--- src/rtl/fifo_drain_ctrl.sv ---
// Read-side drain controller for the async FIFO: paced or button-stepped pops,
// with the popped word shown on LEDs, a popped-word count and a sticky underflow flag.

module fifo_drain_ctrl_chk #(
    parameter int DSIZE       = 3,
    parameter int HOLD_CYCLES = 4
) (
    input  logic             clk,
    input  logic             reset,
    input  logic             rempty,
    input  logic             rinc,
    input  logic             in_hold,
    input  logic [DSIZE-1:0] leds,
    input  logic [DSIZE-1:0] rdata
);

    // A pop strobe must never reach an empty FIFO.
    a_no_pop_when_empty: assert property (@(posedge clk) disable iff (reset)
        !(rinc && rempty));

    // The strobe lasts one cycle and the controller is already holding while it is high.
    a_rinc_one_cycle: assert property (@(posedge clk) disable iff (reset)
        rinc |=> !rinc);

    a_rinc_in_hold: assert property (@(posedge clk) disable iff (reset)
        rinc |-> in_hold);

    // The word shown while the strobe is high is the word being removed.
    a_leds_match_head: assert property (@(posedge clk) disable iff (reset)
        rinc |-> (leds == rdata));

endmodule

module fifo_drain_ctrl #(
    parameter int DSIZE       = 3,
    parameter int HOLD_CYCLES = 4,
    parameter int CNT_W       = 8
) (
    input  logic             clk_100MHz,
    input  logic             reset,
    input  logic             rempty,
    input  logic [DSIZE-1:0] rdata,
    input  logic             step_btn,
    input  logic             auto_mode,
    output logic             rinc,
    output logic [DSIZE-1:0] leds,
    output logic             valid_led,
    output logic             underflow_led,
    output logic [CNT_W-1:0] pop_count
);

    localparam int HW = (HOLD_CYCLES > 2) ? $clog2(HOLD_CYCLES) : 1;

    typedef enum logic [0:0] {
        ST_IDLE = 1'b0,
        ST_HOLD = 1'b1
    } state_t;

    state_t            state_r;
    state_t            state_n_s;
    logic [HW-1:0]     hold_cnt_r;
    logic [HW-1:0]     hold_n_s;
    logic              step_q_r;
    logic              step_rise_s;
    logic              req_s;
    logic              pop_s;
    logic              uflow_set_s;
    logic              rinc_r;
    logic [DSIZE-1:0]  leds_r;
    logic              valid_r;
    logic              underflow_r;
    logic [CNT_W-1:0]  pop_count_r;

    // Next-state, pop decision and underflow detection.
    always_comb begin
        step_rise_s = step_btn & ~step_q_r;
        req_s       = auto_mode | step_rise_s;
        state_n_s   = state_r;
        hold_n_s    = hold_cnt_r;
        pop_s       = 1'b0;
        uflow_set_s = 1'b0;
        case (state_r)
            ST_IDLE: begin
                if (req_s && !rempty) begin
                    pop_s     = 1'b1;
                    state_n_s = ST_HOLD;
                    hold_n_s  = HW'(HOLD_CYCLES - 1);
                end else if (step_rise_s && rempty) begin
                    uflow_set_s = 1'b1;
                end else begin
                    state_n_s = ST_IDLE;
                end
            end
            // Requests arriving here are dropped; the hold gives rempty time to settle.
            ST_HOLD: begin
                if (hold_cnt_r == {HW{1'b0}}) begin
                    state_n_s = ST_IDLE;
                end else begin
                    hold_n_s = hold_cnt_r - HW'(1);
                end
            end
            default: begin
                state_n_s = ST_IDLE;
                hold_n_s  = {HW{1'b0}};
            end
        endcase
    end

    // State, edge-detect and hold counter registers.
    always_ff @(posedge clk_100MHz) begin
        if (reset) begin
            state_r    <= ST_IDLE;
            hold_cnt_r <= {HW{1'b0}};
            step_q_r   <= 1'b0;
        end else begin
            state_r    <= state_n_s;
            hold_cnt_r <= hold_n_s;
            step_q_r   <= step_btn;
        end
    end

    // Registered outputs; the popped word is captured on the same edge the strobe rises.
    always_ff @(posedge clk_100MHz) begin
        if (reset) begin
            rinc_r      <= 1'b0;
            leds_r      <= {DSIZE{1'b0}};
            valid_r     <= 1'b0;
            underflow_r <= 1'b0;
            pop_count_r <= {CNT_W{1'b0}};
        end else begin
            rinc_r <= pop_s;
            if (pop_s) begin
                leds_r      <= rdata;
                valid_r     <= 1'b1;
                pop_count_r <= pop_count_r + CNT_W'(1);
            end else begin
                leds_r      <= leds_r;
                valid_r     <= valid_r;
                pop_count_r <= pop_count_r;
            end
            if (uflow_set_s) begin
                underflow_r <= 1'b1;
            end else begin
                underflow_r <= underflow_r;
            end
        end
    end

    assign rinc          = rinc_r;
    assign leds          = leds_r;
    assign valid_led     = valid_r;
    assign underflow_led = underflow_r;
    assign pop_count     = pop_count_r;

    fifo_drain_ctrl_chk #(
        .DSIZE       (DSIZE),
        .HOLD_CYCLES (HOLD_CYCLES)
    ) u_chk (
        .clk     (clk_100MHz),
        .reset   (reset),
        .rempty  (rempty),
        .rinc    (rinc_r),
        .in_hold (state_r == ST_HOLD),
        .leds    (leds_r),
        .rdata   (rdata)
    );

endmodule

--- config.mk ---
export PLATFORM = ihp-sg13g2
export DESIGN_NAME = fifo_drain_ctrl
export DESIGN_NICKNAME = d
export VERILOG_FILES = /design/src/rtl/fifo_drain_ctrl.sv
export SDC_FILE = /design/constraint.sdc
export NUM_CORES = 1
export LEC_CHECK = 0
export BUFFER_PORTS_ARGS = -buffer_cell sg13g2_buf_2
export CAP_MARGIN = 15
export CORE_AREA = 24 24 87 90
export DETAILED_ROUTE_END_ITERATION = 7
export DIE_AREA = 0 0 111 114
export SYNTH_ARGS = -nofsm -noshare
export SYNTH_HDL_FRONTEND = slang
export SYNTH_HIERARCHICAL = 1
export SYNTH_SLANG_ARGS = --single-unit
--- constraint.sdc ---
create_clock -name clk_100MHz -period 2.4 [get_ports clk_100MHz]
set_input_delay 0.24 -clock clk_100MHz [delete_from_list [all_inputs] [get_ports clk_100MHz]]
set_output_delay 0.24 -clock clk_100MHz [all_outputs]
set_load 0.01 [all_outputs]
======== After elaboration in Yosys (flattened, before gate mapping) ========
Cells that the tools add are included.
cells by class
  bitwise logic cells ..................... 4
  mux-type cells .......................... 10
  reduce and logical (&&, ||, !) cells .... 5
  add/sub/neg operators ................... 2
  eq/ne operators ......................... 2
operators with widths
  cell                   count
  $add A8 B1 Y8 const B  1
  $mux W1                6
  $mux W2                2
  $ne A2 B2 Y1 const B   2
  $pmux W2 S2            1
  $logic_and A1 B1 Y1    2
  $logic_not A2 Y1       1
  $not A1 Y1             2
  $pmux W1 S2            1
  $reduce_and A2 Y1      1
  $sub A2 B1 Y2 const B  1
  $and A1 B1 Y1          1
  $logic_not A1 Y1       1
  $or A1 B1 Y1           1
storage, ports and cells
  output and inout bits ................... 14
  flip-flop bits (word level) ............. 18
  bits of input ports ..................... 8

======== Depth between registers and ports, before layout ========
Gate-level depths: netlist (run 1).
  depth in word-level cells ............... 6
  gate-level depth with buffers ........... 5

======== Least setup slack after synthesis (run 1) ========
Ideal clock, no wire load.
  kind .................................... in2reg
  start ................................... input step_btn
  end ..................................... register pop_count_r[3], in the netlist pop_count[3]
  arrival time ............................ 0.891 ns
  path slack .............................. 1.387 ns
  stages .................................. 5
  path through ............................ nor2b_2 > o21ai_1 > buf_8 > nor3_1 > mux2_1
between the ends
  cells in the longest elaborated chain, start to end .. 5
RTL lines
  what                  RTL line  text
  from (decl)           43        input logic step_btn,
  $and A1 B1 Y1         76        step_rise_s = step_btn & ~step_q_r;
  $or A1 B1 Y1          77        req_s = auto_mode | step_rise_s;
  $logic_and A1 B1 Y1   84        if (req_s && !rempty) begin
  $mux W1               84
  $mux W1               82        case (state_r)
  to (signal assigned)  129       pop_count_r <= {CNT_W{1'b0}};
  to (signal assigned)  135       pop_count_r <= pop_count_r + CNT_W'(1);
  to (signal assigned)  139       pop_count_r <= pop_count_r;
  to (decl)             72        logic [CNT_W-1:0] pop_count_r;
Every way passes these cells.
A chain may end at the register's enable or synchronous reset.

======== Final worst setup path (run 1) ========
  start ................................... register state_r
  end ..................................... register pop_count_r[4], in the netlist pop_count[4]
between the ends
  cells in the longest elaborated chain, start to end .. 1
RTL lines
  what                    RTL line  text
  from (decl)             59        state_t state_r;
  from (signal assigned)  116       state_r <= state_n_s;
  $mux W1                 82
Every way passes these cells.

==> metrics.txt, run 1 <==
outcome=finished, final reports clean; final setup violation count=0; Setup TNS Final=0 ns; leading cell types by total area after synthesis=dfrbpq_1, mux2_1, nor2b_1, nor2_1, a21oi_1; P per Cell Area=306.9 nW/um2; Sw Ratio=0.1674; gr ovfl total=0; synthesized cell area=1537 um2; Slew HR=0.8664; Hold Violations, Final=0; Gate power share=0.076; final net count=136; Reg power frac=0.733; Leakage=123.7 nW; # resized after CTS=0; Placer Congestion=0.4902; die height=114 um; measured slew at the worst slew-check pin=0.3350 ns; commonest non-fill, non-tap cell in the layout=buf_2; number of max-cap violations=0; Final Cycle Share=0.5178; hold_buf cts=0; vias in the first global route=676; Starting Density=0.4041; Max Clock Skew=0.005771 ns; wire per inst=21.76 um; CTS clk-pin slew, worst paths=0.06 ns; Row Count=16; CTS max path bufs=2; syn_area_per_cell=18.74 um2; share of post-route cells with drive strength above 1=0.2344; htree depth=2; Die X=111 um; CP arrival=1.32 ns; DP Area=1842 um2; area grow syn2layout=23.49%; initial DRC count=28; via count=635; first-pass GRT wire length=4.348 mm; compound-gate portion of the synthesized area=0.08028; Clock Root Buffer=buf_2; Routed WL=2.785 mm; max-fanout violation count=0; min cycle time layout=1.243 ns; 1st-pass router iterations=2; TAP cells=0; most frequent cells in the layout=buf_2, dfrbpq_1, tiehi, nor2_1, nor2b_1; warnings from Yosys=3; Detail Route Antenna Nets=0; Synth area leader=dfrbpq_1; Post-CTS Setup Inserts=0; Residual DRC=0; post-synthesis sequential area ratio=0.5738; PortBufs=21; Switch Pwr=97.50 uW; ant diodes=0; core area=3803 um2; fin. max-slew vios=0; Internal Pwr Total=484.9 uW; Ports=22; CP Max Fanout=7; dpl hpwl=2.226 mm; maximum number of pins on one net before global-route repair=9; mux cell area share after synthesis=0.09681; post-synthesis cell count=82; Seq cells post-synth=18; HP Class=input pin to register; total track usage=0.03320; die area=12650 um2; main combinational cell family by area after synthesis=simple AND/OR/NAND/NOR gates; initial antenna violation count=0; clock sink count=18; Max Fclk=0.8047 GHz; Clk Latency, worst-skew pair=0.19 ns; Crit. End Element=register; post-synthesis xor/xnor area fraction=0.009445; Clk pwr share=0.191; area share of and/or/nand/nor cells after synthesis=0.1960; Synth cell types=22; Synth top area share=0.5738; crit start category=register; kind of critical path=register to register; VDD IR max=2.259 mV; CTS tree=done; unrepaired setup endpoints after global routing=no; Core Util, Final=0.4990; Via density=4.961; Num CTS Buffers=5; data required time of the critical path=2.48 ns; post-route cell area=1898 um2
-- power by group through the flow --
stage	clock network (mW)	registers [mW]	logic, mW
after floorplan	0	0.434	0.0279
after global placement	0	0.433	0.0430
after detailed placement	0	0.434	0.0442
after CTS	0.114	0.427	0.0444
after global routing	0.129	0.427	0.0491
final	0.111	0.427	0.0441
-- cell usage after synthesis --
| cell | n |
|---|---|
| nand2_1 | 2 |
| mux2_1 | 6 |
| nand3_1 | 2 |
| tiehi | 1 |
| buf_1 | 2 |
| dfrbpq_1 | 18 |
| nor4_1 | 1 |
| xnor2_1 | 1 |
| nand4_1 | 1 |
| o21ai_1 | 5 |
| nor3_1 | 4 |
| a21oi_1 | 7 |
| and2_1 | 1 |
| a221oi_1 | 1 |
| nor2b_1 | 9 |
| mux2_2 | 2 |
| inv_1 | 4 |
| nor2_1 | 11 |
| or3_1 | 1 |
| or3_2 | 1 |
| nor2b_2 | 1 |
| buf_8 | 1 |
-- flip-flops by register name, summed over array words and instances, names as in the netlist --
signal,cells
hold_cnt_r,2
rinc,1
pop_count,8
state_r,1
leds,3
step_q_r,1
valid_led,1
underflow_led,1
-- path summary, 6_finish.rpt --
kind | startpoint | to | slack (ns) | cells after the start
min | step_btn | step_q_r$_SDFF_PP0_ | 0.20 | 2
max | state_r$_SDFF_PP0_ | pop_count[4]$_SDFFE_PP0P_ | 1.16 | 5
min reg2reg | underflow_led$_SDFFE_PP0P_ | underflow_led$_SDFFE_PP0P_ | 0.29 | 2
max reg2reg | state_r$_SDFF_PP0_ | pop_count[4]$_SDFFE_PP0P_ | 1.16 | 5
-- cell type report --
cell class / count / area (um2)
sequential: 18 / 881.8
fill: 237 / 1905
timing repair buffer: 25 / 219.5
tie: 18 / 130.6
clock inverter: 2 / 10.89
multi-input combinational: 56 / 587.9
clock buffer: 5 / 45.36
inverter: 4 / 21.77
-- metal layers --
metal | global-route usage | routed length [um]
Metal5 | 0 | 0
Metal2 | 0.09179 | 1731
Metal3 | 0.04717 | 1054
Metal4 | 0 | 0
-- critical path: stages, from the launching register on --
cell and delay [ns]:
dfrbpq_1 0.23, nor2_1 0.11, o21ai_1 0.20, buf_1 0.19
nor4_1 0.20, mux2_1 0.20
-- kinds of logic (layout without fill, tap and decap cells) --
family	after synthesis	in the layout
XOR/XNOR	1	1
other	1	18
AND/OR/NAND/NOR	34	34
multiplexers	8	8
AO/OA/AOI/OAI	13	13
flip-flops	18	18
buffers and inverters	7	36
-- through the flow --
step	setup slack, ns	power [mW]	instances	hold WS [ns]
detailed placement	1.084	0.4780	121	0.2804
CTS	1.165	0.5852	128	0.1950
finish	1.157	0.5825	128	0.1995
global route	1.053	0.6057	128	0.1740
floorplan	1.387	0.4618	99	0.2869
global placement	1.104	0.4762	121	0.2802
(Power assumes the default switching activity.)
==> inputs of run 2 (changes only) <==
ABC_AREA = 1   (was not set)
clock period = 1.06 ns   (was 2.4 ns; I/O delays follow)
==> run 2 against run 1 <==
Against the previous run:
- global-route usage is 0.16 points lower
- first-iteration DRC count is 50% higher
- die area stayed put
==> metrics.txt, run 2 <==
gr ovfl total=0; Clock Root Buffer=buf_2; top post-synthesis cells by count=dfrbpq_1, inv_1, nor2_1; warnings from Yosys=3; ant diodes=0; final net count=145; Synth top area share=0.5905; commonest non-fill, non-tap cell in the layout=buf_2; slowest CP cell=dfrbpq_1; via count=653; most frequent cells in the layout=buf_2, dfrbpq_1, tiehi, inv_1, nor2_1; CTS tree=done; Crit. End Element=register; post-layout worst setup margin=0.1809 ns; worst r2r path cells=6; Final Cycle Share=0.8294; routed length on Metal4=52 um; first-pass GRT wire length=4.154 mm; max reg flops=8; outcome=finished, final reports clean; multi-input logic area=499.0 um2; vias in the first global route=655; post-synthesis cell count=90; htree depth=2; Synth area leader=dfrbpq_1; Max Fclk=1.137 GHz; # fillers=238; DP Worst Slack=0.1857 ns; core area=3803 um2; Leakage=126.8 nW; Top Family by Delay on Critical Path=simple AND/OR/NAND/NOR gates; share of post-route cells with drive strength above 1=0.2701; Slew HR=0.9381; number of max-cap violations=0; CTS max path bufs=2; Tot Pwr=1.322 mW; leading cell types by total area after synthesis=dfrbpq_1, nor2_1, nand2_1, o21ai_1, inv_1; synthesized cell area=1493 um2; worst path bufs/invs=0; P per Cell Area=704.4 nW/um2; Num CTS Buffers=5; CTS clk-pin slew, worst paths=0.06 ns; Routed WL=2.557 mm; Die X=111 um; Clk Latency, worst-skew pair=0.19 ns; fin. max-slew vios=0; min cycle time layout=0.8791 ns; Most common cell on crit path=nor2_1; Ports=22; total track usage=0.03155; Primary FF master, synth=dfrbpq_1; post-route cell area=1876 um2; unrepaired setup endpoints after global routing=no; wire per inst=18.66 um; area grow syn2layout=25.64%; FF/Latch Area=881.8 um2; Post-CTS Setup Inserts=0; PortBufs=21; cells along the critical path=nand3_1 -> nor2_1 -> nor2b_2 -> nand2_2 -> nand2_1 -> nor2_1; initial antenna violation count=0; Via density=4.766; CP Max Fanout=5; Row Count=16; Synth cell types=22; crit start category=register; Residual DRC=0; Placer Congestion=0.4865; CP arrival=0.96 ns; die height=114 um; kind of critical path=register to register; Setup TNS Final=0 ns; maximum number of pins on one net before global-route repair=9; Max Clock Skew=0.005088 ns; count leader, synth=dfrbpq_1; die area=12650 um2; initial DRC count=42; Detail Route Antenna Nets=0; hold_buf cts=0; Hold Crit Depth=3; Starting Density=0.3927; clock sink count=18; dpl hpwl=2.079 mm; max-fanout violation count=0; VDD IR max=3.201 mV; Metal2 WL=1.373 mm; Seq cells post-synth=18; syn_area_per_cell=16.59 um2; critical path's largest stage delay=0.24 ns; Stages on worst setup path=6; data required time of the critical path=1.14 ns; post-synthesis sequential area ratio=0.5905; DP Area=1820 um2; measured slew at the worst slew-check pin=0.1551 ns; 1st-pass router iterations=4; final setup violation count=0; Hold Violations, Final=0; TAP cells=0; # resized after CTS=0; Metal3 WL=1.131 mm; HP Class=input pin to register
run 2: path summary, 6_finish.rpt:
check	end	slack [ns]	from
setup reg to reg	pop_count[5]$_SDFFE_PP0P_	0.18	pop_count[1]$_SDFFE_PP0P_
hold reg to reg	underflow_led$_SDFFE_PP0P_	0.30	underflow_led$_SDFFE_PP0P_
hold / removal	leds[1]$_SDFFE_PP0P_	0.07	rdata[1]
setup / recovery	pop_count[5]$_SDFFE_PP0P_	0.18	pop_count[1]$_SDFFE_PP0P_
run 2: layer usage:
metal / global-route usage / vias to the layer above / share of wire
Metal2: 0.08137 / 265 / 0.54
Metal1: - / 376 / -
Metal3: 0.04916 / 12 / 0.44
Metal5: 0 / - / 0
Metal4: 0 / 0 / 0.020
run 2: tightest hold or removal path, delay by kind of cell:
kind,cells,cell delay [ns]
compound gates,1,0.04
buf+inv,2,0.09
run 2: logic make-up (layout without fill, tap and decap cells):
group	after synthesis	in the layout	synth area share
AND/OR/NAND/NOR	39	39	0.2272
buffers and inverters	16	46	0.07047
flip-flops	18	18	0.5905
other	1	18	0.004860
AO/OA/AOI/OAI	16	16	0.1069
run 2: stage by stage:
| step | util | std cells | hold WS (ns) |
|---|---|---|---|
| 6_report | 0.4933 | 137 | 0.07259 |
| 5_1_grt | 0.4933 | 137 | 0.05226 |
| 4_1_cts | 0.4933 | 137 | 0.06517 |
| 3_5_place_dp | 0.4785 | 130 | 0.2718 |
| 3_3_place_gp | 0.4785 | 130 | 0.2708 |
| 2_1_floorplan | - | 107 | 0.1961 |
run 2: report_power, final:
group | switching (mW) | total, mW | internal (mW)
logic | 0.0594 | 0.101 | 0.0411
registers | 0.0126 | 0.968 | 0.956
clock network | 0.153 | 0.253 | 0.0995
total | 0.225 | 1.32 | 1.10
run 2: area by class of cell:
type	count	area share
tie cells	18	0.06963
flip-flops and latches	18	0.4700
multi-input cells	55	0.2660
inverters	14	0.04739
repair buffers	25	0.1170
clock inverters	2	0.005803
clock buffers	5	0.02418
